This run uses the IHP SG13G2 PDK with a modified .lib file. The gates' delay, capacitance and power values were changed, so the results differ from those of the original IHP SG13G2. The other PDK files (.lef, .gds, wire RC) are unchanged.

**src/rtl/imu_pkg.sv**
```systemverilog
// Shared types and register-map constants for the IMU read path.
// The frame sequencer and any future IMU blocks import this package.
package imu_pkg;

    typedef enum logic [1:0] {
        IDLE = 2'd0,
        REQ  = 2'd1,
        WAIT = 2'd2,
        DONE = 2'd3
    } state_t;

    localparam logic [7:0] ACCEL_XOUT_H = 8'h3B;
    localparam int         WORD_W       = 16;

    // Register addresses wrap modulo 256, matching the IMU's 8-bit register space.
    function automatic logic [7:0] reg_addr(input logic [7:0] base, input int idx, input int step);
        return base + 8'(idx * step);
    endfunction

endpackage

```
**src/rtl/sync_edge_detect.sv**
```systemverilog
// Two-flop synchroniser followed by a rising-edge pulse generator.
// Intended for any asynchronous IMU pin; o_rise is one clk wide.
module sync_edge_detect (
    input  logic clk,
    input  logic rst,
    input  logic i_pin,
    output logic o_rise
);

    logic r_meta;
    logic r_sync;
    logic r_prev;

    always_ff @(posedge clk or negedge rst) begin
        if (!rst) begin
            r_meta <= 1'b0;
            r_sync <= 1'b0;
            r_prev <= 1'b0;
        end else begin
            r_meta <= i_pin;
            r_sync <= r_meta;
            r_prev <= r_sync;
        end
    end

    assign o_rise = r_sync & ~r_prev;

endmodule

```
**src/rtl/imu_read_sequencer.sv**
```systemverilog
// Reads N_WORDS consecutive IMU registers after each data-ready interrupt
// and publishes them as one atomic frame, flagging overruns and bus stalls.
module imu_read_sequencer
    import imu_pkg::*;
#(
    parameter int         N_WORDS     = 6,
    parameter logic [7:0] BASE_ADDR   = ACCEL_XOUT_H,
    parameter int         ADDR_STEP   = 2,
    parameter int         TIMEOUT_CYC = 1024
) (
    input  logic                      clk,
    input  logic                      rst,
    input  logic                      en,
    input  logic                      clr_err,
    input  logic                      data_ready,
    output logic                      xfer_req,
    output logic [7:0]                xfer_addr,
    input  logic                      xfer_ack,
    input  logic                      xfer_done,
    input  logic [15:0]               xfer_data,
    output logic                      frame_valid,
    output logic [WORD_W*N_WORDS-1:0] frame_data,
    output logic [15:0]               frame_cnt,
    output logic                      busy,
    output logic                      overrun,
    output logic                      timeout_err
);

    localparam int IDX_W   = (N_WORDS > 1) ? $clog2(N_WORDS) : 1;
    localparam int TIMER_W = $clog2(TIMEOUT_CYC);

    state_t                      r_state;
    state_t                      w_next;
    logic [IDX_W-1:0]            r_idx;
    logic [TIMER_W-1:0]          r_timer;
    logic                        r_cancel;
    logic [WORD_W*N_WORDS-1:0]   r_work;
    logic [WORD_W*N_WORDS-1:0]   r_frame;
    logic [WORD_W*N_WORDS-1:0]   w_work_next;
    logic [15:0]                 r_cnt;
    logic                        r_overrun;
    logic                        r_timeout;

    logic                        w_edge;
    logic                        w_last;
    logic                        w_expired;
    logic                        w_cancel;
    logic                        w_ovr_set;
    logic                        w_to_set;

    sync_edge_detect u_drdy_sync (
        .clk    (clk),
        .rst    (rst),
        .i_pin  (data_ready),
        .o_rise (w_edge)
    );

    assign w_last    = (r_idx == IDX_W'(N_WORDS - 1));
    assign w_expired = (r_timer == TIMER_W'(TIMEOUT_CYC - 1));
    // A frame cancelled by en going low still drains its outstanding transfer.
    assign w_cancel  = r_cancel | ~en;
    assign w_ovr_set = w_edge && (r_state != IDLE);
    assign w_to_set  = (r_state == WAIT) && !xfer_done && w_expired;

    always_comb begin
        w_work_next = r_work;
        w_work_next[int'(r_idx)*WORD_W +: WORD_W] = xfer_data;
    end

    always_ff @(posedge clk or negedge rst) begin
        if (!rst) begin
            r_state <= IDLE;
        end else begin
            r_state <= w_next;
        end
    end

    always_comb begin
        w_next = r_state;
        unique case (r_state)
            IDLE: begin
                if (en && w_edge) w_next = REQ;
            end
            REQ: begin
                if (xfer_ack)  w_next = WAIT;
                else if (!en)  w_next = IDLE;
            end
            WAIT: begin
                if (xfer_done) begin
                    if (w_cancel)    w_next = IDLE;
                    else if (w_last) w_next = DONE;
                    else             w_next = REQ;
                end else if (w_expired) begin
                    w_next = IDLE;
                end
            end
            DONE: begin
                w_next = IDLE;
            end
            default: begin
                w_next = IDLE;
            end
        endcase
    end

    // The published frame and count are loaded together as the last word lands,
    // so they are already stable during the DONE cycle that pulses frame_valid.
    always_ff @(posedge clk or negedge rst) begin
        if (!rst) begin
            r_idx    <= '0;
            r_timer  <= '0;
            r_cancel <= 1'b0;
            r_work   <= '0;
            r_frame  <= '0;
            r_cnt    <= '0;
        end else begin
            unique case (r_state)
                IDLE: begin
                    r_idx    <= '0;
                    r_cancel <= 1'b0;
                end
                REQ: begin
                    r_timer  <= '0;
                    r_cancel <= ~en;
                end
                WAIT: begin
                    r_timer  <= r_timer + 1'b1;
                    r_cancel <= w_cancel;
                    if (xfer_done) begin
                        r_work <= w_work_next;
                        r_idx  <= r_idx + 1'b1;
                        if (!w_cancel && w_last) begin
                            r_frame <= w_work_next;
                            r_cnt   <= r_cnt + 1'b1;
                        end
                    end
                end
                DONE: begin
                    r_idx <= '0;
                end
                default: begin
                    r_idx <= '0;
                end
            endcase
        end
    end

    // Setting beats clearing so an error in the clear cycle is never lost.
    always_ff @(posedge clk or negedge rst) begin
        if (!rst) begin
            r_overrun <= 1'b0;
            r_timeout <= 1'b0;
        end else begin
            r_overrun <= w_ovr_set | (r_overrun & ~clr_err);
            r_timeout <= w_to_set  | (r_timeout & ~clr_err);
        end
    end

    assign xfer_req    = (r_state == REQ);
    assign xfer_addr   = (r_state == REQ) ? reg_addr(BASE_ADDR, int'(r_idx), ADDR_STEP) : 8'h00;
    assign frame_valid = (r_state == DONE);
    assign frame_data  = r_frame;
    assign frame_cnt   = r_cnt;
    assign busy        = (r_state != IDLE);
    assign overrun     = r_overrun;
    assign timeout_err = r_timeout;

endmodule

```
**config.mk**
```make
export PLATFORM = ihp-sg13g2
export DESIGN_NAME = imu_read_sequencer
export DESIGN_NICKNAME = d
export VERILOG_FILES = /design/src/rtl/imu_pkg.sv /design/src/rtl/sync_edge_detect.sv /design/src/rtl/imu_read_sequencer.sv
export SDC_FILE = /design/constraint.sdc
export NUM_CORES = 1
export LEC_CHECK = 0
export CORE_MARGIN = 20
export CORE_UTILIZATION = 65
export CTS_CLUSTER_SIZE = 4
export DETAILED_ROUTE_END_ITERATION = 12
export DONT_BUFFER_PORTS = 1
export GPL_ROUTABILITY_DRIVEN = 0
export GPL_TIMING_DRIVEN = 0
export LIB_FILES = /design/modified/sg13g2_stdcell_typ_1p20V_25C.lib
export PLACE_DENSITY_LB_ADDON = 0.1
export SLEW_MARGIN = 20
export SYNTH_ARGS = -nofsm -noshare
export SYNTH_HDL_FRONTEND = slang
export SYNTH_SLANG_ARGS = --single-unit
export TNS_END_PERCENT = 5
```
**constraint.sdc**
```tcl
create_clock -name clk -period 1.8 [get_ports clk]
set_input_delay 0.09 -clock clk [delete_from_list [all_inputs] [get_ports clk]]
set_output_delay 0.09 -clock clk [all_outputs]
set_load 0.01 [all_outputs]
```
**ihp-sg13g2_excerpts/config.mk**
```make
# From ihp-sg13g2/config.mk (excerpt)
# The design's config.mk overrides what is set with ?=.
export DONT_USE_CELLS += \
sg13g2_lgcp_1 \
sg13g2_sighold \
sg13g2_slgcp_1 \
sg13g2_dfrbp_2
export MIN_ROUTING_LAYER    ?= Metal2
export MAX_ROUTING_LAYER    ?= Metal5
```
**ihp-sg13g2_excerpts/tech.lef**
```lef
# From ihp-sg13g2/lef/sg13g2_tech.lef (excerpt)
LAYER Metal2
  TYPE ROUTING ;
  DIRECTION VERTICAL ;
  PITCH 0.48 ;
  WIDTH 0.20 ;
END Metal2
LAYER Metal3
  TYPE ROUTING ;
  DIRECTION HORIZONTAL ;
  PITCH 0.42 ;
  WIDTH 0.20 ;
END Metal3
LAYER Metal4
  TYPE ROUTING ;
  DIRECTION VERTICAL ;
  PITCH 0.48 ;
  WIDTH 0.20 ;
END Metal4
LAYER Metal5
  TYPE ROUTING ;
  DIRECTION HORIZONTAL ;
  PITCH 0.42 ;
  WIDTH 0.20 ;
END Metal5
# From ihp-sg13g2/lef/sg13g2_stdcell.lef (excerpt)
SITE CoreSite
  CLASS CORE ;
  SIZE 0.48 BY 3.78 ;
END CoreSite
```
**ihp-sg13g2_excerpts/setRC.tcl**
```tcl
# From ihp-sg13g2/setRC.tcl (excerpt)
# Resistance in kohm and capacitance in pF, per um of wire. Final timing uses extracted values instead.
set_layer_rc -layer Metal2 -resistance 2.53519E-03 -capacitance 1.69121E-04
set_layer_rc -layer Metal3 -resistance 1.54329E-03 -capacitance 1.82832E-04
set_layer_rc -layer Metal4 -resistance 6.31424E-04 -capacitance 1.66454E-04
set_layer_rc -layer Metal5 -resistance 6.84051E-04 -capacitance 8.57431E-05
set_wire_rc -signal -resistance 2.07259E-03 -capacitance 1.73072E-04
set_wire_rc -clock -resistance 2.48603E-03 -capacitance 1.44812E-04
```
**ihp-sg13g2_excerpts/modified/cells.lib**
```liberty
/* modified .lib (not the original values) */
/* An excerpt, not the whole library; the values are the modified ones that the flow read. It holds,
   for a selection of cell families, the type with the most total area after synthesis of the first
   run. It also covers part of the worst setup path after layout of the first run. Some of that
   path's arcs have their delay table, with only the index points near the path's slews and loads.
   Of an arc's conditions, only those that set its delay on the path are kept. The other tables are
   samples, cut to their first index points. Everything else is left out. */
/* /design/modified/sg13g2_stdcell_typ_1p20V_25C.lib (modified) */
library (sg13g2_stdcell_typ_1p20V_25C) {
  delay_model : table_lookup;
  capacitive_load_unit (1,pf);
  leakage_power_unit : "1pW";
  time_unit : "1ns";
  voltage_unit : "1V";
  nom_voltage : 1.2;
  power_lut_template (POWER_7x7ds1) {
    variable_1 : input_transition_time;
    variable_2 : total_output_net_capacitance;
  }
  lu_table_template (TIMING_DELAY_7x7ds1) {
    variable_1 : input_net_transition;
    variable_2 : total_output_net_capacitance;
  }
  power_lut_template (passive_POWER_7x1ds1) {
    variable_1 : input_transition_time;
  }
  cell (sg13g2_a22oi_1) {
    area : 10.8486;
    cell_leakage_power : 93.0396;
    pin (Y) {
      direction : "output";
      function : "!((A1*A2)+(B1*B2))";
      max_capacitance : 0.3;
      timing () {
        related_pin : "A1";
        timing_sense : negative_unate;
        timing_type : combinational;
        cell_rise (TIMING_DELAY_7x7ds1) {
          index_1 ("0.0186, 0.0966");
          index_2 ("0.001, 0.0234");
          values ( \
            "0.0611051, 0.209671", \
            "0.0926916, 0.247307" \
          );
        }
      }
    }
    pin (A1) {
      direction : "input";
      capacitance : 0.00229667;
      rise_capacitance : 0.00227962;
      fall_capacitance : 0.00231372;
    }
    pin (A2) {
      direction : "input";
      capacitance : 0.00229081;
      rise_capacitance : 0.00232882;
      fall_capacitance : 0.0022528;
    }
    pin (B1) {
      direction : "input";
      capacitance : 0.00224802;
      rise_capacitance : 0.00234954;
      fall_capacitance : 0.00214652;
    }
    pin (B2) {
      direction : "input";
      capacitance : 0.00223139;
      rise_capacitance : 0.0022783;
      fall_capacitance : 0.00218448;
    }
  }
  cell (sg13g2_and2_1) {
    area : 9.072;
    cell_leakage_power : 154.123;
    pin (X) {
      direction : "output";
      function : "(A*B)";
      max_capacitance : 0.3;
      timing () {
        related_pin : "A";
        timing_sense : positive_unate;
        timing_type : combinational;
        cell_rise (TIMING_DELAY_7x7ds1) {
          index_1 ("0.0186, 0.0966, 0.174");
          index_2 ("0.001, 0.0234");
          values ( \
            "0.0855238, 0.174256", \
            "0.127048, 0.217036", \
            "0.154298, 0.245352" \
          );
        }
      }
    }
    pin (A) {
      direction : "input";
      capacitance : 0.00200862;
      rise_capacitance : 0.00201005;
      fall_capacitance : 0.00200718;
    }
    pin (B) {
      direction : "input";
      capacitance : 0.00200353;
      rise_capacitance : 0.00204571;
      fall_capacitance : 0.00196136;
    }
  }
  cell (sg13g2_buf_1) {
    area : 7.2576;
    pin (X) {
      direction : "output";
      function : "A";
      max_capacitance : 0.3;
      timing () {
        related_pin : "A";
        timing_sense : positive_unate;
        timing_type : combinational;
        cell_fall (TIMING_DELAY_7x7ds1) {
          index_1 ("0.0186, 0.0966, 0.174");
          index_2 ("0.0234, 0.039");
          values ( \
            "0.0852339, 0.112791", \
            "0.112287, 0.139897", \
            "0.129137, 0.156832" \
          );
        }
      }
    }
    pin (A) {
      direction : "input";
      capacitance : 0.00219549;
      rise_capacitance : 0.00222395;
      fall_capacitance : 0.00216703;
    }
  }
  cell (sg13g2_buf_8) {
    area : 23.5872;
    cell_leakage_power : 761.959;
    pin (X) {
      direction : "output";
      function : "A";
      max_capacitance : 2.4;
    }
    pin (A) {
      direction : "input";
      capacitance : 0.00830881;
      rise_capacitance : 0.00844758;
      fall_capacitance : 0.00817004;
    }
  }
  cell (sg13g2_dfrbpq_1) {
    area : 48.9888;
    cell_leakage_power : 581.988;
    pin (Q) {
      direction : "output";
      function : "IQ";
      max_capacitance : 0.3;
      timing () {
        related_pin : "CLK";
        timing_sense : non_unate;
        timing_type : rising_edge;
        cell_fall (TIMING_DELAY_7x7ds1) {
          index_1 ("0.0186, 0.0966");
          index_2 ("0.001, 0.0234, 0.039");
          values ( \
            "0.203656, 0.276036, 0.321725", \
            "0.2533, 0.325846, 0.371716" \
          );
        }
      }
    }
    pin (CLK) {
      direction : "input";
      capacitance : 0.00252041;
      rise_capacitance : 0.00270211;
      fall_capacitance : 0.00230842;
      internal_power () {
        rise_power (passive_POWER_7x1ds1) {
          index_1 ("0.0186, 0.0966");
          values ( \
            "0.0123724, 0.0119398" \
          );
        }
      }
    }
    pin (D) {
      direction : "input";
      capacitance : 0.00129185;
      rise_capacitance : 0.00128267;
      fall_capacitance : 0.00130105;
    }
    pin (RESET_B) {
      direction : "input";
      capacitance : 0.00462886;
      rise_capacitance : 0.0046379;
      fall_capacitance : 0.00462133;
    }
    ff (IQ,IQN) {
      clear : "RESET_B'";
      clocked_on : "CLK";
      next_state : "D";
    }
  }
  cell (sg13g2_inv_1) {
    area : 5.4432;
    cell_leakage_power : 68.6735;
    pin (Y) {
      direction : "output";
      function : "!(A)";
      max_capacitance : 0.3;
      timing () {
        related_pin : "A";
        timing_sense : negative_unate;
        timing_type : combinational;
        cell_rise (TIMING_DELAY_7x7ds1) {
          index_1 ("0.0186, 0.0966");
          index_2 ("0.001, 0.0234, 0.039");
          values ( \
            "0.0152179, 0.0628237, 0.0948214", \
            "0.0294767, 0.0942605, 0.127533" \
          );
        }
      }
    }
    pin (A) {
      direction : "input";
      capacitance : 0.00206456;
      rise_capacitance : 0.00210182;
      fall_capacitance : 0.00202731;
    }
  }
  cell (sg13g2_mux2_1) {
    area : 18.144;
    cell_leakage_power : 142.877;
    pin (X) {
      direction : "output";
      function : "(!S*A0)+(S*A1)";
      max_capacitance : 0.3;
      timing () {
        related_pin : "S";
        timing_sense : negative_unate;
        timing_type : combinational;
        when : "(A0 * !A1)";
        cell_fall (TIMING_DELAY_7x7ds1) {
          index_1 ("0.0966, 0.174, 0.3294");
          index_2 ("0.001, 0.0234");
          values ( \
            "0.192631, 0.266557", \
            "0.216458, 0.290251", \
            "0.250636, 0.324535" \
          );
        }
      }
      internal_power () {
        related_pin : "S";
        rise_power (POWER_7x7ds1) {
          index_1 ("0.0186, 0.0966, 0.174");
          index_2 ("0.001, 0.0234, 0.039");
          values ( \
            "0.0104383, 0.010876, 0.0109076", \
            "0.0103332, 0.0107487, 0.0108159", \
            "0.0102974, 0.0106314, 0.0107023" \
          );
        }
      }
    }
    pin (A0) {
      direction : "input";
      capacitance : 0.00236347;
      rise_capacitance : 0.00239956;
      fall_capacitance : 0.00232737;
    }
    pin (A1) {
      direction : "input";
      capacitance : 0.00245192;
      rise_capacitance : 0.00248787;
      fall_capacitance : 0.00241597;
    }
    pin (S) {
      direction : "input";
      capacitance : 0.00429276;
      rise_capacitance : 0.0043321;
      fall_capacitance : 0.00425343;
    }
  }
  cell (sg13g2_nand2_1) {
    area : 7.2576;
    cell_leakage_power : 73.9335;
    pin (Y) {
      direction : "output";
      function : "!(A*B)";
      max_capacitance : 0.3;
    }
    pin (A) {
      direction : "input";
      capacitance : 0.00308795;
      rise_capacitance : 0.00313257;
      fall_capacitance : 0.00304332;
    }
    pin (B) {
      direction : "input";
      capacitance : 0.00318659;
      rise_capacitance : 0.00331275;
      fall_capacitance : 0.00306041;
    }
  }
  cell (sg13g2_nand2b_2) {
    area : 14.5152;
    pin (Y) {
      direction : "output";
      function : "!(!A_N*B)";
      max_capacitance : 0.6;
      timing () {
        related_pin : "A_N";
        timing_sense : positive_unate;
        timing_type : combinational;
        cell_fall (TIMING_DELAY_7x7ds1) {
          index_1 ("0.0186, 0.0966, 0.174");
          index_2 ("0.001, 0.0468");
          values ( \
            "0.0917928, 0.205174", \
            "0.133402, 0.247028", \
            "0.161908, 0.276932" \
          );
        }
      }
    }
    pin (A_N) {
      direction : "input";
      capacitance : 0.00235366;
      rise_capacitance : 0.00238834;
      fall_capacitance : 0.00231899;
    }
    pin (B) {
      direction : "input";
      capacitance : 0.00600876;
      rise_capacitance : 0.00610797;
      fall_capacitance : 0.00590955;
    }
  }
  cell (sg13g2_nor2_1) {
    area : 7.2576;
    cell_leakage_power : 48.9249;
    pin (Y) {
      direction : "output";
      function : "!(A+B)";
      max_capacitance : 0.3;
    }
    pin (A) {
      direction : "input";
      capacitance : 0.00291905;
      rise_capacitance : 0.00289169;
      fall_capacitance : 0.00294641;
    }
    pin (B) {
      direction : "input";
      capacitance : 0.0028023;
      rise_capacitance : 0.00287306;
      fall_capacitance : 0.00273153;
    }
  }
  cell (sg13g2_nor4_2) {
    area : 21.7728;
    pin (Y) {
      direction : "output";
      function : "!(A+B+C+D)";
      max_capacitance : 0.6;
      timing () {
        related_pin : "B";
        timing_sense : negative_unate;
        timing_type : combinational;
        cell_rise (TIMING_DELAY_7x7ds1) {
          index_1 ("0.0186, 0.0966");
          index_2 ("0.001, 0.0468");
          values ( \
            "0.0840576, 0.301155", \
            "0.1041, 0.322247" \
          );
        }
      }
    }
    pin (A) {
      direction : "input";
      capacitance : 0.00552852;
      rise_capacitance : 0.00546466;
      fall_capacitance : 0.00559238;
    }
    pin (B) {
      direction : "input";
      capacitance : 0.00548847;
      rise_capacitance : 0.00547182;
      fall_capacitance : 0.00550512;
    }
    pin (C) {
      direction : "input";
      capacitance : 0.00544518;
      rise_capacitance : 0.00547214;
      fall_capacitance : 0.00541821;
    }
    pin (D) {
      direction : "input";
      capacitance : 0.00531261;
      rise_capacitance : 0.00548993;
      fall_capacitance : 0.00513529;
    }
  }
  cell (sg13g2_o21ai_1) {
    area : 9.072;
    cell_leakage_power : 121.574;
    pin (Y) {
      direction : "output";
      function : "!((A1+A2)*B1)";
      max_capacitance : 0.3;
      timing () {
        related_pin : "A1";
        timing_sense : negative_unate;
        timing_type : combinational;
        cell_rise (TIMING_DELAY_7x7ds1) {
          index_1 ("0.0186, 0.0966, 0.174");
          index_2 ("0.001, 0.0234");
          values ( \
            "0.0728572, 0.243753", \
            "0.10393, 0.279075", \
            "0.124134, 0.309304" \
          );
        }
      }
    }
    pin (A1) {
      direction : "input";
      capacitance : 0.00364127;
      rise_capacitance : 0.00374131;
      fall_capacitance : 0.00354123;
    }
    pin (A2) {
      direction : "input";
      capacitance : 0.00360785;
      rise_capacitance : 0.00380974;
      fall_capacitance : 0.00340595;
    }
    pin (B1) {
      direction : "input";
      capacitance : 0.0034664;
      rise_capacitance : 0.00356359;
      fall_capacitance : 0.00336921;
    }
  }
  cell (sg13g2_or2_1) {
    area : 9.072;
    cell_leakage_power : 93.0649;
    pin (X) {
      direction : "output";
      function : "(A+B)";
      max_capacitance : 0.3;
      timing () {
        related_pin : "A";
        timing_sense : positive_unate;
        timing_type : combinational;
        cell_rise (TIMING_DELAY_7x7ds1) {
          index_1 ("0.0186, 0.0966");
          index_2 ("0.001, 0.0234");
          values ( \
            "0.0653854, 0.141916", \
            "0.108495, 0.185632" \
          );
        }
      }
    }
    pin (A) {
      direction : "input";
      capacitance : 0.00232062;
      rise_capacitance : 0.00231174;
      fall_capacitance : 0.0023295;
    }
    pin (B) {
      direction : "input";
      capacitance : 0.00215929;
      rise_capacitance : 0.00220802;
      fall_capacitance : 0.00211055;
    }
  }
  cell (sg13g2_tielo) {
    area : 7.2576;
    cell_leakage_power : 54.9556;
    pin (L_LO) {
      direction : "output";
      function : "0";
    }
  }
  cell (sg13g2_xnor2_1) {
    area : 14.5152;
    cell_leakage_power : 151.918;
    pin (Y) {
      direction : "output";
      function : "!(A^B)";
      max_capacitance : 0.3;
      timing () {
        related_pin : "A";
        timing_sense : non_unate;
        timing_type : combinational;
        cell_rise (TIMING_DELAY_7x7ds1) {
          index_1 ("0.0186, 0.0966");
          index_2 ("0.001, 0.0234, 0.039");
          values ( \
            "0.0495005, 0.169638, 0.251476", \
            "0.0745634, 0.198911, 0.28108" \
          );
        }
      }
      internal_power () {
        related_pin : "B";
        rise_power (POWER_7x7ds1) {
          index_1 ("0.0186, 0.0966");
          index_2 ("0.001, 0.0234");
          values ( \
            "0.00556826, 0.00554512", \
            "0.00533223, 0.00544258" \
          );
        }
      }
    }
    pin (A) {
      direction : "input";
      capacitance : 0.00416012;
      rise_capacitance : 0.00418469;
      fall_capacitance : 0.00413556;
    }
    pin (B) {
      direction : "input";
      capacitance : 0.00376535;
      rise_capacitance : 0.00378111;
      fall_capacitance : 0.00374959;
    }
  }
}
```
Results with the modified .lib:
# Yosys cells after proc, flatten, opt, wreduce, memory -nomap -nowiden
# Index checks and enable logic that the tools add are counted.
# classes
muxes	14
addsub	5
shift	2
n_bitwise	9
div	0
order_cmp	0
reduce_logical	17
n_mul	0
eq_ne	9
# ops
op	count
bitwise mux 96 bit	1
variable shift 16 x 33 -> 96 bit, first input constant	1
indexed part select 16 x 33 -> 96 bit	1
negator 7 -> 33 bit	1
case mux 10 bit (2 select lines)	1
adder 16 x 1 -> 16 bit, second input constant	1
2-to-1 mux 2 bit	7
adder 10 x 1 -> 10 bit, second input constant	1
equality test 10 bit, second input constant	1
case mux 2 bit (4 select lines)	1
adder 6 x 4 -> 7 bit, first input constant	1
2-to-1 mux 7 bit	1
case mux 3 bit (2 select lines)	1
AND reduction 3 bit	2
nonzero test 2 bit	3
logical AND 1 bit	5
equality test 2 bit, second input constant	2
!= test 2 bit, second input constant	2
AND reduction 2 bit	2
adder 3 x 1 -> 3 bit, second input constant	1
AND 1 bit	3
equality test 3 bit, second input constant	1
2-to-1 mux 3 bit	1
!= test 3 x 2 -> 1 bit, second input constant	1
other kinds (9)	14
# word_totals
register_bits	229
out_inout_bits	125
wordCells	68
ramBits	0
latchBits	0
mem_count	0
in_bits	23
romBits	0

# Longest topological paths before layout
# Gate-level depths: netlist of the first run.
# depth
ltp_word	5
depth_mapped	8

# By module
# Synthesis of the first run repeated with hierarchy kept, for this count alone.
# hier_totals
hier_cells	696
area_unflattened_um2	16650.7
# modules_own_cells
module	seq_area_each_um2	cells_each	area_each_um2	instances
imu_read_sequencer	10287.6	692	16491.0	1
sync_edge_detect	147.0	4	159.7	1

# Least setup slack after synthesis of the first run
# OpenSTA, ideal clock, no wires.
# synth_timing
path_type	reg-to-reg
from	register r_cnt[0] (netlist: frame_cnt[0])
to	register r_cnt[11] (netlist: frame_cnt[11])
n_path_buf	0
arrival_time_ns	0.935
synth_period_minus_slack_ns	1.097
slack_ns	0.703
setup_ns	0.162
path_stages_with_launch	5
path_cell_list	dfrbpq_1 > nand4_1 > nor3_2 > nand4_1 > xnor2_1
# synth_between
elab_chain_cells	1
# synth_lines
item	line	text
from (decl)	imu_read_sequencer.sv:40	logic [15:0] r_cnt;
from (signal assigned)	imu_read_sequencer.sv:134	r_cnt <= r_cnt + 1'b1;
adder 16 x 1 -> 16 bit	imu_read_sequencer.sv:134	
# Every way passes these cells.
# A chain may end at the register's enable or synchronous reset.

# Worst setup path in the final report of the first run
# layout_timing
from	register r_idx[1]
to	register r_frame[86] (netlist: frame_data[86])
# layout_between
elab_chain_cells	3
# layout_lines
item	line	text
from (decl)	imu_read_sequencer.sv:34	logic [IDX_W-1:0] r_idx;
from (signal assigned)	imu_read_sequencer.sv:131	r_idx <= r_idx + 1'b1;
negator 7 -> 33 bit / equality test 3 bit (equally long branches)	imu_read_sequencer.sv:67, imu_read_sequencer.sv:58	
indexed part select 16 x 33 -> 96 bit (tied with other cells)	imu_read_sequencer.sv:67	w_work_next[int'(r_idx)*WORD_W +: WORD_W] = xfer_data;
bitwise mux 96 bit / AND reduction 3 bit (equally long branches)	-	
to (signal assigned)	imu_read_sequencer.sv:133	r_frame <= w_work_next;
to (decl)	imu_read_sequencer.sv:38	logic [WORD_W*N_WORDS-1:0] r_frame;
# Several ways; a longest one is shown, not always the timed one.

# Cells and area after synthesis of the first run, for the excerpt's cell types
# synth_cell_usage
lib_cell	count	area_um2
dfrbpq_1	213	10434.6
mux2_1	176	3193.3
xnor2_1	18	261.3
buf_8	11	259.5
buf_1	25	181.4
o21ai_1	17	154.2
nand2_1	18	130.6
nor2_1	10	72.6
inv_1	13	70.8
a22oi_1	6	65.1
and2_1	7	63.5
nor4_2	1	21.8
or2_1	2	18.1
nand2b_2	1	14.5
tielo	1	7.3
other types (16)	90	981.6
all cells	609	15930.2

# Slew, load and delay along the final worst setup path of the first run
# Extracted parasitics: loads include the wires, and delays are computed at the effective capacitance, not at the whole load.
# layout_launch
path_type	reg-to-reg
launch_clock_arrival_ns	0.2381
# layout_path_arcs
lib_cell	pins	edge_in_out	wire_delay_in_ns	input_slew_ns	load_cap_pF	arc_delay_ns	t_out_ns
dfrbpq_1	CLK to Q	rise to fall	0.0000	0.0162	0.0090	0.2279	0.4660
buf_8	A to X	fall to fall	0.0001	0.0480	0.0093	0.0632	0.5292
buf_1	A to X	fall to fall	0.0000	0.0159	0.0303	0.0962	0.6255
nand2b_2	A_N to Y	fall to fall	0.0003	0.0785	0.0146	0.1574	0.7832
nor4_2	B to Y	fall to rise	0.0001	0.0709	0.0082	0.1318	0.9151
buf_4	A to X	rise to rise	0.0002	0.1079	0.0521	0.1256	1.0408
buf_16	A to X	rise to rise	0.0008	0.0541	0.0234	0.0613	1.1028
buf_2	A to X	rise to rise	0.0003	0.0169	0.0751	0.1296	1.2328
buf_8	A to X	rise to rise	0.0007	0.1255	0.0260	0.0891	1.3225
buf_1	A to X	rise to rise	0.0000	0.0243	0.0722	0.1999	1.5224
mux2_1	S to X	rise to fall	0.0016	0.2350	0.0049	0.2427	1.7667
# layout_capture
arrival_time_ns	1.7668
required_ns	1.8731
slack_ns	0.1064

Results with the modified .lib:
==> results of run 1 <==
-- registers in the layout, summed over array words and instances, names as in the netlist, 2 cells and up --
register / flops
frame_cnt: 16
frame_data: 96
r_idx: 3
r_work: 80
r_state: 2
r_timer: 10
-- kinds of logic after synthesis --
group	after synthesis
flip-flops	213
multiplexers	176
AND/OR/NAND/NOR	96
buffers and inverters	70
AO/OA/AOI/OAI	32
XOR/XNOR	21
other	1
-- repair_timing --
action / CTS / global route
gates resized for setup: 0 / 1
hold endpoints to repair: 3 / 0
setup endpoints to repair: 0 / 39
hold buffers: 3 / 0
-- worst paths after layout --
path	cells after the start	slack (ps)	endpoint	start
hold reg to reg	0	250	u_drdy_sync.r_sync	u_drdy_sync.r_meta
hold / removal	0	-2	frame_cnt[11]	rst
setup reg to reg	10	110	frame_data[86]	r_idx[1]
setup / recovery	10	110	frame_data[86]	r_idx[1]
max in group asynchronous	0	1500	r_work[41]	rst
min in group clk	2	10	overrun	clr_err
-- cells in the mapped netlist (all sizes together) --
library cell | n | area, um^2
dfrbpq | 213 | 10400
mux2 | 176 | 3190
buf | 56 | 702
nand2 | 18 | 131
xnor2 | 18 | 261
o21ai | 17 | 154
inv | 14 | 78.0
nand3 | 12 | 109
nand2b | 11 | 105
nand4 | 11 | 120
nor2 | 10 | 72.6
nor3 | 10 | 105
and2 | 7 | 63.5
a21oi | 6 | 54.4
a22oi | 6 | 65.1
nor2b | 5 | 45.4
nor4 | 5 | 65.3
a21o | 3 | 38.1
nand3b | 3 | 38.1
xor2 | 3 | 43.5
and3 | 2 | 25.4
or2 | 2 | 18.1
tielo | 1 | 7.26
-- cell type report --
type                            count  area [um^2]
Timing Repair Buffer               27          225
Clock buffer                       66         2760
Tie cell                            1         7.26
Buffer                             56          702
Multi-Input combinational cell    325         4710
Fill cell                         711         4660
Inverter                           14         78.0
Clock inverter                      1         7.26
Sequential cell                   213        10400
-- routing by layer --
layer | part of all wire [%] | global-route usage, %
Metal5 | 0 | 0
Metal4 | 1.3 | 0.0458
Metal3 | 45 | 15.9
Metal2 | 53 | 24.0
-- worst reg2reg max path: cells and delay by family, from the launching register on --
family | cells | stage delay [ps]
AND/OR/NAND/NOR | 2 | 290
multiplexers | 1 | 240
buffers and inverters | 7 | 770
flip-flops | 1 | 230
-- per-stage QoR --
stage	cell area [um^2]	total power, mW	util (%)
5_1_grt	18900	16.4	80.2
6_report	18900	16.1	80.2
3_5_place_dp	16100	8.85	68.3
2_1_floorplan	15900	8.63	-
4_1_cts	18900	16.1	80.2
3_3_place_gp	15900	8.78	67.5
-- report_power, final --
part	total, mW	internal (mW)	switching (mW)
Combinational	0.789	0.422	0.367
Sequential	8.05	7.90	0.150
Clock	7.27	5.60	1.68
Total	16.1	13.9	2.20
==> metrics.txt, run 1 <==
# TYPE chip_impl_metric gauge
chip_impl_metric{name="post_route_cells_drive_above_1_share",unit="%"} 14.8
chip_impl_metric{name="h-tree-depth",unit=""} 3
chip_impl_metric{name="globalRouteOverflowTotal",unit=""} 0
chip_impl_metric{name="vdd_drop_max",unit="V"} 0.00864
chip_impl_metric{name="layout_nets",unit=""} 724
chip_impl_metric{name="tritoncts_buffer_count",unit=""} 63
chip_impl_metric{name="metal4_wirelength",unit="um"} 364
chip_impl_metric{name="worst_case_setup_margin_in_the_final_layout",unit="ps"} 106
chip_impl_info{name="main_combinational_cell_family_by_area_after_synthesis",value="multiplexers"} 1
chip_impl_info{name="cpLargestDelayFamily",value="buffers and inverters"} 1
chip_impl_metric{name="tapcell.inserted",unit=""} 0
chip_impl_info{name="timing_worst_setup_path_type",value="register to register"} 1
chip_impl_metric{name="cp_data_required_time",unit="ps"} 1870
chip_impl_metric{name="portBuffers",unit=""} 0
chip_impl_info{name="failing_checks",value="negative hold slack"} 1
chip_impl_metric{name="floorplan.die.height",unit="um"} 197
chip_impl_metric{name="max_clock_freq",unit="GHz"} 0.590
chip_impl_metric{name="cp_num_buf_inv",unit=""} 7
chip_impl_metric{name="yosys_register_bits",unit=""} 213
chip_impl_metric{name="critical_path.max_fanout",unit=""} 8
chip_impl_metric{name="final_hold_vios",unit=""} 1
chip_impl_metric{name="synth_xor_xnor_area_share",unit="%"} 1.91
chip_impl_metric{name="final_min_period_over_clock_period",unit="%"} 94.1
chip_impl_metric{name="drt_wl_total",unit="mm"} 28.3
chip_impl_info{name="hold_path_class",value="primary input to asynchronous set/reset pin"} 1
chip_impl_metric{name="cap_viol_max_count",unit=""} 0
chip_impl_info{name="cts_tree",value="built"} 1
chip_impl_metric{name="totalNegativeSetupSlack",unit="ps"} 0
chip_impl_metric{name="wl_metal2",unit="mm"} 15.1
chip_impl_metric{name="synthesis.area",unit="mm^2"} 0.0159
chip_impl_metric{name="i_o_pin_count",unit=""} 148
chip_impl_metric{name="pwr_density_cell",unit="mW/mm^2"} 851
chip_impl_metric{name="coreArea",unit="mm^2"} 0.0236
chip_impl_info{name="cts_root_buffer",value="buf_8"} 1
chip_impl_metric{name="detailedPlace.worstSlack",unit="ps"} 12.6
chip_impl_metric{name="place.detailed.hpwl",unit="mm"} 19.7
chip_impl_info{name="worstSetupEndpointType",value="register"} 1
chip_impl_metric{name="worst_skew_pair.late_latency",unit="ps"} 240
chip_impl_metric{name="max_fanout_violation_count",unit=""} 0
chip_impl_metric{name="synth_seq_area_share",unit="%"} 65.5
chip_impl_metric{name="synth_cell_type_count",unit=""} 31
chip_impl_metric{name="critical_path_arrival",unit="ps"} 1770
chip_impl_metric{name="grt_max_degree",unit=""} 214
chip_impl_metric{name="vias_per_cell",unit=""} 7.02
chip_impl_info{name="most-common-layout-cells",value="dfrbpq_1 (213), mux2_1 (176), buf_16 (57)"} 1
chip_impl_metric{name="finClkSkew",unit="ps"} 7.31
chip_impl_metric{name="number_of_iterations_in_the_first_detailed_routing_pass",unit=""} 4
chip_impl_metric{name="layoutNonFillerInstCount",unit=""} 703
chip_impl_metric{name="largest_stage_delay_worst_path",unit="ps"} 240
chip_impl_metric{name="final_number_of_setup_violating_endpoints",unit=""} 0
chip_impl_metric{name="cts-root-to-sink-buffers",unit=""} 3
chip_impl_info{name="outcome",value="complete, but fails checks"} 1
chip_impl_metric{name="start_util",unit="%"} 67.5
chip_impl_metric{name="clk_transition_reported_paths",unit="ps"} 20
chip_impl_metric{name="slew_headroom",unit="%"} 87.0
chip_impl_metric{name="route.metal3.wl",unit="mm"} 12.8
chip_impl_metric{name="finalMaxSlewViolations",unit=""} 0
chip_impl_metric{name="numClockSinks",unit=""} 213
chip_impl_metric{name="period_needed",unit="ps"} 1690
chip_impl_metric{name="count_of_nets_left_with_antenna_violations_after_detail_routing",unit=""} 0
chip_impl_metric{name="post_synth_mux_area_share",unit="%"} 20.0
chip_impl_metric{name="fin_worst_hold_slack",unit="ps"} -1.65
chip_impl_metric{name="via_count",unit=""} 4932
chip_impl_metric{name="via_count_of_the_first_global_routing_pass",unit=""} 5360
chip_impl_info{name="cp_slowest_cell",value="mux2_1"} 1
chip_impl_metric{name="initialDrtViolationCount",unit=""} 251
chip_impl_metric{name="drc",unit=""} 0
chip_impl_metric{name="dpl.cell_count",unit=""} 633
chip_impl_metric{name="transition_time_of_the_tightest_slew_check_pin",unit="ps"} 325
chip_impl_metric{name="yosys.area_share.simple",unit="%"} 5.64
chip_impl_metric{name="leakagePower",unit="nW"} 481
chip_impl_metric{name="syn_avg_cell_area",unit="um^2"} 26.2
chip_impl_metric{name="average_routed_wire_per_standard_cell",unit="um"} 40.3
chip_impl_metric{name="grt_first_pass_wirelength",unit="mm"} 42.7
chip_impl_metric{name="ys.warnings.count",unit=""} 1
chip_impl_metric{name="syn_nets",unit=""} 632
chip_impl_metric{name="number_of_antenna_violations_at_the_first_check_in_global_routing",unit=""} 0
chip_impl_metric{name="syn2layout_area_growth",unit="%"} 18.8
chip_impl_metric{name="dieArea",unit="mm^2"} 0.0386
chip_impl_metric{name="dieWidth",unit="um"} 197
chip_impl_metric{name="compound_gate_fraction_of_synth_area",unit="%"} 1.96
chip_impl_metric{name="std_cell_rows",unit=""} 40
chip_impl_info{name="cell_by_cell_listing_of_the_critical_path",value="buf_8, buf_1, nand2b_2, nor4_2, buf_4, buf_16, buf_2, buf_8, buf_1, mux2_1"} 1
chip_impl_info{name="mostFrequentLayoutCell",value="dfrbpq_1"} 1
chip_impl_metric{name="postCtsSetupBuffers",unit=""} 0
chip_impl_metric{name="postSynthCellCount",unit=""} 609
chip_impl_metric{name="grtUsageTotal",unit="%"} 9.75
chip_impl_info{name="timing.critical_path.from_type",value="register"} 1
chip_impl_info{name="rsz_0062_raised_after_global_routing",value="false"} 1
chip_impl_metric{name="antennaDiodeCount",unit=""} 0
Power figures use the tool's default switching activity.
==> inputs of run 2 (changes only) <==
--- a/config.mk
+++ b/config.mk
@@ -5,6 +5,7 @@
 export SDC_FILE = /design/constraint.sdc
 export NUM_CORES = 1
 export LEC_CHECK = 0
+export ABC_AREA = 1
 export CORE_MARGIN = 20
 export CORE_UTILIZATION = 65
 export CTS_CLUSTER_SIZE = 4
Results with the modified .lib:
==> run 2 against run 1 <==
Effect of this change:
- the flow still finishes with violations (negative hold slack)
- sequential cell count rose by 1
- die area increased by 5.1%
- combinational power rose to 2.7 times the previous value
- highest routed layer is now Metal5
- power grew 16%
- clock power increased by 0.6%
- largest cell class unchanged
==> metrics.txt, run 2 <==
# TYPE chip_impl_metric gauge
chip_impl_info{name="outcome",value="complete, but fails checks"} 1
chip_impl_info{name="failing_checks",value="negative hold slack"} 1
chip_impl_metric{name="tapcell.inserted",unit=""} 0
chip_impl_metric{name="final_hold_vios",unit=""} 1
chip_impl_metric{name="worst_skew_pair.late_latency",unit="ps"} 240
chip_impl_metric{name="postSynthCellCount",unit=""} 816
chip_impl_metric{name="leakagePower",unit="nW"} 515
chip_impl_metric{name="critical_path.max_fanout",unit=""} 8
chip_impl_info{name="timing_worst_setup_path_type",value="register to register"} 1
chip_impl_metric{name="post_route_cells_drive_above_1_share",unit="%"} 9.63
chip_impl_metric{name="synth_seq_area_share",unit="%"} 61.9
chip_impl_metric{name="finalMaxSlewViolations",unit=""} 0
chip_impl_metric{name="transition_time_of_the_tightest_slew_check_pin",unit="ps"} 297
chip_impl_metric{name="vdd_drop_max",unit="V"} 0.00652
chip_impl_metric{name="final_number_of_setup_violating_endpoints",unit=""} 0
chip_impl_metric{name="cts-root-to-sink-buffers",unit=""} 3
chip_impl_metric{name="pwr_density_cell",unit="mW/mm^2"} 933
chip_impl_metric{name="start_util",unit="%"} 66.2
chip_impl_metric{name="ys.warnings.count",unit=""} 1
chip_impl_metric{name="dieWidth",unit="um"} 201
chip_impl_metric{name="number_of_antenna_violations_at_the_first_check_in_global_routing",unit=""} 0
chip_impl_metric{name="syn2layout_area_growth",unit="%"} 18.4
chip_impl_metric{name="synthesis.area",unit="mm^2"} 0.0169
chip_impl_info{name="worstSetupEndpointType",value="register"} 1
chip_impl_metric{name="final_min_period_over_clock_period",unit="%"} 91.9
chip_impl_metric{name="grt_max_degree",unit=""} 215
chip_impl_metric{name="grt_first_pass_wirelength",unit="mm"} 51.6
chip_impl_metric{name="final_area",unit="mm^2"} 0.0201
chip_impl_metric{name="portBuffers",unit=""} 0
chip_impl_info{name="synth.top_cells.by_area",value="dfrbpq_1 (62%), mux2_1 (17%), a21oi_1 (6.2%)"} 1
chip_impl_metric{name="numClockSinks",unit=""} 214
chip_impl_info{name="synth.largest_area_cell",value="dfrbpq_1"} 1
chip_impl_info{name="most_frequently_used_flop_master_after_synthesis",value="dfrbpq_1"} 1
chip_impl_metric{name="critical_path_arrival",unit="ps"} 1720
chip_impl_metric{name="globalRouteOverflowTotal",unit=""} 0
chip_impl_metric{name="slew_headroom",unit="%"} 88.2
chip_impl_info{name="mostFrequentLayoutCell",value="dfrbpq_1"} 1
chip_impl_metric{name="dpl.cell_count",unit=""} 855
chip_impl_metric{name="finClkSkew",unit="ps"} 5.40
chip_impl_metric{name="period_needed",unit="ps"} 1650
chip_impl_metric{name="syn_nets",unit=""} 839
chip_impl_metric{name="average_routed_wire_per_standard_cell",unit="um"} 38.1
chip_impl_metric{name="synth_cell_type_count",unit=""} 25
chip_impl_metric{name="antennaDiodeCount",unit=""} 0
chip_impl_metric{name="postCtsSetupBuffers",unit=""} 0
chip_impl_info{name="synth_commonest_cells",value="dfrbpq_1 (214), mux2_1 (158), nor2_1 (137)"} 1
chip_impl_metric{name="syn_avg_cell_area",unit="um^2"} 20.8
chip_impl_metric{name="final.fill_count",unit=""} 908
chip_impl_metric{name="cap_viol_max_count",unit=""} 0
chip_impl_info{name="cts_tree",value="built"} 1
chip_impl_metric{name="count_of_nets_left_with_antenna_violations_after_detail_routing",unit=""} 0
chip_impl_metric{name="placedInstanceArea",unit="mm^2"} 0.0172
chip_impl_metric{name="vias_per_cell",unit=""} 6.92
chip_impl_info{name="rsz_0062_raised_after_global_routing",value="false"} 1
chip_impl_metric{name="std_cell_rows",unit=""} 42
chip_impl_metric{name="dieArea",unit="mm^2"} 0.0406
chip_impl_metric{name="layout_nets",unit=""} 946
chip_impl_metric{name="yosys_register_bits",unit=""} 214
chip_impl_metric{name="via_count",unit=""} 6390
chip_impl_metric{name="coreArea",unit="mm^2"} 0.0256
chip_impl_metric{name="h-tree-depth",unit=""} 3
chip_impl_metric{name="layoutNonFillerInstCount",unit=""} 924
chip_impl_metric{name="synthDominantCellAreaShare",unit="%"} 61.9
chip_impl_metric{name="drt_wl_total",unit="mm"} 35.2
chip_impl_metric{name="initialDrtViolationCount",unit=""} 407
chip_impl_metric{name="tritoncts_buffer_count",unit=""} 63
chip_impl_metric{name="grtUsageTotal",unit="%"} 11.5
chip_impl_metric{name="fin_worst_hold_slack",unit="ps"} -2.27
chip_impl_info{name="hold_path_class",value="primary input to asynchronous set/reset pin"} 1
chip_impl_metric{name="max_clock_freq",unit="GHz"} 0.605
chip_impl_metric{name="place.detailed.hpwl",unit="mm"} 24.7
chip_impl_metric{name="max_fanout_violation_count",unit=""} 0
chip_impl_metric{name="number_of_iterations_in_the_first_detailed_routing_pass",unit=""} 5
chip_impl_info{name="most-common-layout-cells",value="dfrbpq_1 (213), mux2_1 (158), nor2_1 (137)"} 1
chip_impl_metric{name="drc",unit=""} 0
chip_impl_info{name="cts_root_buffer",value="buf_8"} 1
chip_impl_metric{name="i_o_pin_count",unit=""} 148
chip_impl_metric{name="largest_reg_flops",unit=""} 96
chip_impl_metric{name="floorplan.die.height",unit="um"} 201
chip_impl_metric{name="clk_transition_reported_paths",unit="ps"} 20
chip_impl_info{name="timing.critical_path.from_type",value="register"} 1
chip_impl_metric{name="cp_data_required_time",unit="ps"} 1870
chip_impl_metric{name="via_count_of_the_first_global_routing_pass",unit=""} 6673
chip_impl_metric{name="totalNegativeSetupSlack",unit="ps"} 0
chip_impl_info{name="synthMostInstantiatedCell",value="dfrbpq_1"} 1
[run 2: report_power, final]
group | internal (mW) | switching [mW] | total, mW
Clock | 5.58 | 1.73 | 7.31
Sequential | 8.83 | 0.411 | 9.24
Combinational | 1.07 | 1.09 | 2.16
Total | 15.5 | 3.23 | 18.7
[run 2: repair_timing]
item,4_1_cts,5_1_grt
hold buffers,3,0
hold endpoints to repair,3,0
resized for setup,2,6
endpoints found under the setup margin,21,22
[run 2: final cells by class]
type	count	area, um^2	area share [%]
sequential	214	10500	52.3
multi-input combinational	478	5650	28.2
clock buffer	65	2750	13.7
inverter	77	426	2.13
buffer	46	376	1.87
timing repair buffer	42	352	1.75
clock inverter	1	7.26	0.0362
tie	1	7.26	0.0362
[run 2: path summary, 6_finish.rpt]
check	startpoint	cells after the start	to	slack (ps)
worst max-delay path	r_state[1]	13	frame_data[55]	150
worst min-delay path	rst	0	frame_data[40]	-2
worst max register to register	r_state[1]	13	frame_data[55]	150
worst min register to register	u_drdy_sync.r_meta	0	u_drdy_sync.r_sync	250
max in group asynchronous	rst	0	frame_data[94]	1530
min in group clk	xfer_done	3	timeout_err	40
[run 2: cell families (layout without fill, tap and decap cells)]
kind of cell,count (synthesis),in the layout,synth area share (%)
and+or+nand+nor,181,181,8.40
other,1,1,0.0428
DFF,214,214,61.9
muxes,158,158,16.9
buffers and inverters,123,231,4.73
xor gates and xnor gates,15,15,1.28
AOI/OAI and AO/OA,124,124,6.75
[run 2: worst max-delay path: stages, from the launching register on]
cell	delay (ps)
dfrbpq_2	260
inv_2	30
nor2_2	90
inv_4	30
buf_1	110
nor2_2	60
buf_8	70
nand3b_1	120
nor2_2	70
buf_8	70
buf_2	90
buf_2	90
buf_1	160
mux2_1	230
[run 2: metal layers]
metal	vias up	GRT usage (%)	routed length, um
Metal1	3131	-	-
Metal2	3091	28.0	18200
Metal3	164	18.2	15800
Metal4	4	0.739	1190
Metal5	-	0	25
[run 2: through the flow]
stage	setup WS, ps	power [mW]	util [%]
after global placement	321	11.1	66.2
after global routing	22.3	19.2	78.3
after floorplan	533	10.7	-
after CTS	14.0	18.7	78.3
after detailed placement	-110	11.3	67.3
final	146	18.7	78.3
==> inputs of run 3 (changes only) <==
--- a/config.mk
+++ b/config.mk
@@ -6,15 +6,16 @@
 export NUM_CORES = 1
 export LEC_CHECK = 0
 export ABC_AREA = 1
+export BUFFER_PORTS_ARGS = -buffer_cell sg13g2_buf_2
 export CORE_MARGIN = 20
-export CORE_UTILIZATION = 65
+export CORE_UTILIZATION = 60
 export CTS_CLUSTER_SIZE = 4
 export DETAILED_ROUTE_END_ITERATION = 12
-export DONT_BUFFER_PORTS = 1
 export GPL_ROUTABILITY_DRIVEN = 0
 export GPL_TIMING_DRIVEN = 0
 export LIB_FILES = /design/modified/sg13g2_stdcell_typ_1p20V_25C.lib
 export PLACE_DENSITY_LB_ADDON = 0.1
+export RECOVER_POWER = 25
 export SLEW_MARGIN = 20
 export SYNTH_ARGS = -nofsm -noshare
 export SYNTH_HDL_FRONTEND = slang
Results with the modified .lib:
==> run 3 against run 2 <==
Effect of this change:
- the run now ends clean
- sequential share of layout area shrank 3.8 points
- global-route usage grew 0.35 points
- combinational power grew 16%
- first-iteration DRC count grew 15%
- routed wire length grew 9.3%
- non-clock buffer count grew 186
- critical path depth grew 1
- die area grew 6.7%
- final area grew 7.9%
- core utilization grew 1.2 points
- count of clock-buffer cells in the layout is the same
- critical path type unchanged
- critical endpoint is now frame_data[78]
- largest power group unchanged
==> metrics.txt, run 3 (synthesized netlist as in run 2, its figures left out) <==
# TYPE chip_impl_metric gauge
chip_impl_metric{name="final_hold_vios",unit=""} 0
chip_impl_metric{name="largest_reg_flops",unit=""} 96
chip_impl_info{name="outcome",value="complete, no violations"} 1
chip_impl_metric{name="syn2layout_area_growth",unit="%"} 27.8
chip_impl_metric{name="vdd_drop_max",unit="V"} 0.00696
chip_impl_info{name="hold_path_class",value="primary input to register"} 1
chip_impl_metric{name="reg2reg_slack",unit="ps"} 130
chip_impl_metric{name="coreArea",unit="mm^2"} 0.0272
chip_impl_metric{name="number_of_antenna_violations_at_the_first_check_in_global_routing",unit=""} 0
chip_impl_metric{name="pwr_density_cell",unit="mW/mm^2"} 879
chip_impl_metric{name="clk_transition_reported_paths",unit="ps"} 20
chip_impl_metric{name="via_count",unit=""} 7294
chip_impl_metric{name="dieWidth",unit="um"} 208
chip_impl_info{name="rsz_0062_raised_after_global_routing",value="false"} 1
chip_impl_metric{name="drt_wl_total",unit="mm"} 38.5
chip_impl_info{name="startpoint",value="r_state[1]"} 1
chip_impl_info{name="timing_worst_setup_path_type",value="register to register"} 1
chip_impl_metric{name="portBuffers",unit=""} 146
chip_impl_metric{name="max_fanout_violation_count",unit=""} 0
chip_impl_metric{name="share_seq_of_total_power",unit="%"} 48.4
chip_impl_metric{name="grt_use_metal2",unit="%"} 30.8
chip_impl_metric{name="grtUsageTotal",unit="%"} 11.8
chip_impl_metric{name="global_route.usage.metal3",unit="%"} 17.4
chip_impl_metric{name="floorplan.die.height",unit="um"} 208
chip_impl_metric{name="average_routed_wire_per_standard_cell",unit="um"} 34.7
chip_impl_metric{name="layout_nets",unit=""} 1132
chip_impl_metric{name="clock_power_share",unit="%"} 38.5
chip_impl_info{name="most-common-layout-cells",value="dfrbpq_1 (213), mux2_1 (158), buf_2 (150)"} 1
chip_impl_metric{name="sw_frac_of_total",unit="%"} 17.9
chip_impl_info{name="cts_tree",value="built"} 1
chip_impl_metric{name="period_needed",unit="ps"} 1670
chip_impl_metric{name="total_power",unit="mW"} 19.0
chip_impl_info{name="path_common_cell",value="nor2_2"} 1
chip_impl_info{name="worstSetupEndpointType",value="register"} 1
chip_impl_metric{name="switching_power",unit="mW"} 3.40
chip_impl_metric{name="final_area",unit="mm^2"} 0.0216
chip_impl_metric{name="dpl.cell_count",unit=""} 1041
chip_impl_metric{name="ff2ff_path_depth",unit=""} 14
chip_impl_metric{name="critical_path_arrival",unit="ps"} 1740
chip_impl_metric{name="final_number_of_setup_violating_endpoints",unit=""} 0
chip_impl_metric{name="via_count_of_the_first_global_routing_pass",unit=""} 7500
chip_impl_metric{name="drc",unit=""} 0
chip_impl_metric{name="worst_skew_pair.late_latency",unit="ps"} 240
chip_impl_metric{name="max_clock_freq",unit="GHz"} 0.601
chip_impl_metric{name="power_report.internal_total",unit="mW"} 15.6
chip_impl_metric{name="final_min_period_over_clock_period",unit="%"} 92.5
chip_impl_metric{name="power.combinational.fraction",unit="%"} 13.2
chip_impl_metric{name="transition_time_of_the_tightest_slew_check_pin",unit="ps"} 279
chip_impl_metric{name="place.detailed.hpwl",unit="mm"} 28.6
chip_impl_metric{name="std_cell_rows",unit=""} 43
chip_impl_info{name="timing.rr.end",value="frame_data[78]"} 1
chip_impl_metric{name="dieArea",unit="mm^2"} 0.0433
chip_impl_info{name="cell_by_cell_listing_of_the_critical_path",value="inv_2, nor2_2, inv_4, buf_1, nor2_2, buf_8, nand3b_1, nor2_2, buf_8, buf_2, buf_4, buf_2, buf_4, mux2_1"} 1
chip_impl_info{name="mostFrequentLayoutCell",value="dfrbpq_1"} 1
chip_impl_metric{name="cts-root-to-sink-buffers",unit=""} 3
chip_impl_metric{name="start_util",unit="%"} 62.2
chip_impl_metric{name="cp_data_required_time",unit="ps"} 1880
chip_impl_metric{name="cap_viol_max_count",unit=""} 0
chip_impl_metric{name="numClockSinks",unit=""} 214
chip_impl_info{name="grt_busiest_layer",value="Metal2"} 1
chip_impl_metric{name="global_route.usage.metal4",unit="%"} 0.487
chip_impl_metric{name="tritoncts_buffer_count",unit=""} 63
chip_impl_metric{name="finalMaxSlewViolations",unit=""} 0
chip_impl_metric{name="initialDrtViolationCount",unit=""} 468
chip_impl_info{name="timing.critical_path.from_type",value="register"} 1
chip_impl_metric{name="count_of_nets_left_with_antenna_violations_after_detail_routing",unit=""} 0
chip_impl_metric{name="h-tree-depth",unit=""} 3
chip_impl_info{name="timing.critical_path.to",value="frame_data[78]"} 1
chip_impl_metric{name="vias_per_cell",unit=""} 6.57
chip_impl_metric{name="grt_first_pass_wirelength",unit="mm"} 57.2
chip_impl_metric{name="totalNegativeSetupSlack",unit="ps"} 0
chip_impl_metric{name="grt_max_degree",unit=""} 9
chip_impl_metric{name="leakagePower",unit="nW"} 538
chip_impl_metric{name="placedInstanceArea",unit="mm^2"} 0.0188
chip_impl_metric{name="layoutNonFillerInstCount",unit=""} 1110
chip_impl_metric{name="antennaDiodeCount",unit=""} 0
chip_impl_metric{name="globalRouteOverflowTotal",unit=""} 0
chip_impl_metric{name="slew_headroom",unit="%"} 88.9
chip_impl_metric{name="largest_stage_delay_worst_path",unit="ps"} 260
chip_impl_metric{name="tapcell.inserted",unit=""} 0
chip_impl_metric{name="finClkSkew",unit="ps"} 5.84
chip_impl_info{name="cp_slowest_cell",value="dfrbpq_2"} 1
chip_impl_info{name="r2r-start",value="r_state[1]"} 1
chip_impl_info{name="cts_root_buffer",value="buf_8"} 1
chip_impl_metric{name="post_route_cells_drive_above_1_share",unit="%"} 20.8
chip_impl_metric{name="i_o_pin_count",unit=""} 148
chip_impl_metric{name="number_of_iterations_in_the_first_detailed_routing_pass",unit=""} 4
chip_impl_metric{name="critical_path.max_fanout",unit=""} 8
## run 3: changes by cell type in the layout (fill, tap and decap cells not counted), sizes merged
cell	change
buf	+188
dlygate4sd3	-2
## run 3: power groups by stage
| stage | clock network [mW] | logic [mW] | registers, mW |
|---|---|---|---|
| after CTS | 7.33 | 2.48 | 9.18 |
| final | 7.32 | 2.51 | 9.20 |
| after global routing | 7.50 | 2.75 | 9.26 |
| after floorplan | 0 | 1.58 | 9.11 |
| after global placement | 0 | 2.18 | 9.18 |
| after detailed placement | 0 | 2.41 | 9.20 |
## run 3: worst min path at each step
stage / start / to / slack, ps / cells past startpoint
after CTS: xfer_data[15] / r_work[95] / 20 / 3
after global placement: data_ready / u_drdy_sync.r_meta / 180 / 1
after global routing: xfer_data[15] / r_work[95] / 50 / 3
after floorplan: data_ready / u_drdy_sync.r_meta / 130 / 0
final: xfer_data[15] / r_work[95] / 30 / 3
after detailed placement: data_ready / u_drdy_sync.r_meta / 180 / 1
## run 3: cell type report
class                           instances  area [um^2]
Buffer                                 46          376
Clock buffer                           65         2750
Clock inverter                          1         7.26
Fill cell                             981         5580
Inverter                               77          426
Multi-Input combinational cell        478         5650
Sequential cell                       214        10500
Tie cell                                1         7.26
Timing Repair Buffer                  228         1940
## run 3: layer usage
| layer | vias up | wire (um) | share of wire (%) |
|---|---|---|---|
| Metal1 | 3499 | - | - |
| Metal2 | 3529 | 20500 | 53 |
| Metal3 | 266 | 16200 | 42 |
| Metal4 | 0 | 1810 | 4.7 |
| Metal5 | - | 0 | 0 |
## run 3: critical path: cells and delay by family (launching register included)
family	cells	cell delay [ps]
flip-flops	1	260
AND/OR/NAND/NOR	4	350
multiplexers	1	190
buffers and inverters	9	710
## run 3: repair_timing
action | in CTS | in global routing
gates resized for setup | 2 | 3
hold buffers | 1 | 0
endpoints found under the hold margin | 1 | 0
setup buffers | 0 | 2
endpoints found under the setup margin | 9 | 25
pin swaps | 0 | 1
## run 3: metrics by stage
step | hold slack [ps] | setup slack [ps] | utilization (%)
2_1_floorplan | 133 | 533 | -
3_3_place_gp | 180 | -518 | 67.1
3_5_place_dp | 181 | -118 | 69.2
4_1_cts | 15.3 | 0.282 | 79.4
5_1_grt | 47.8 | 17.1 | 79.5
6_report | 29.3 | 135 | 79.5
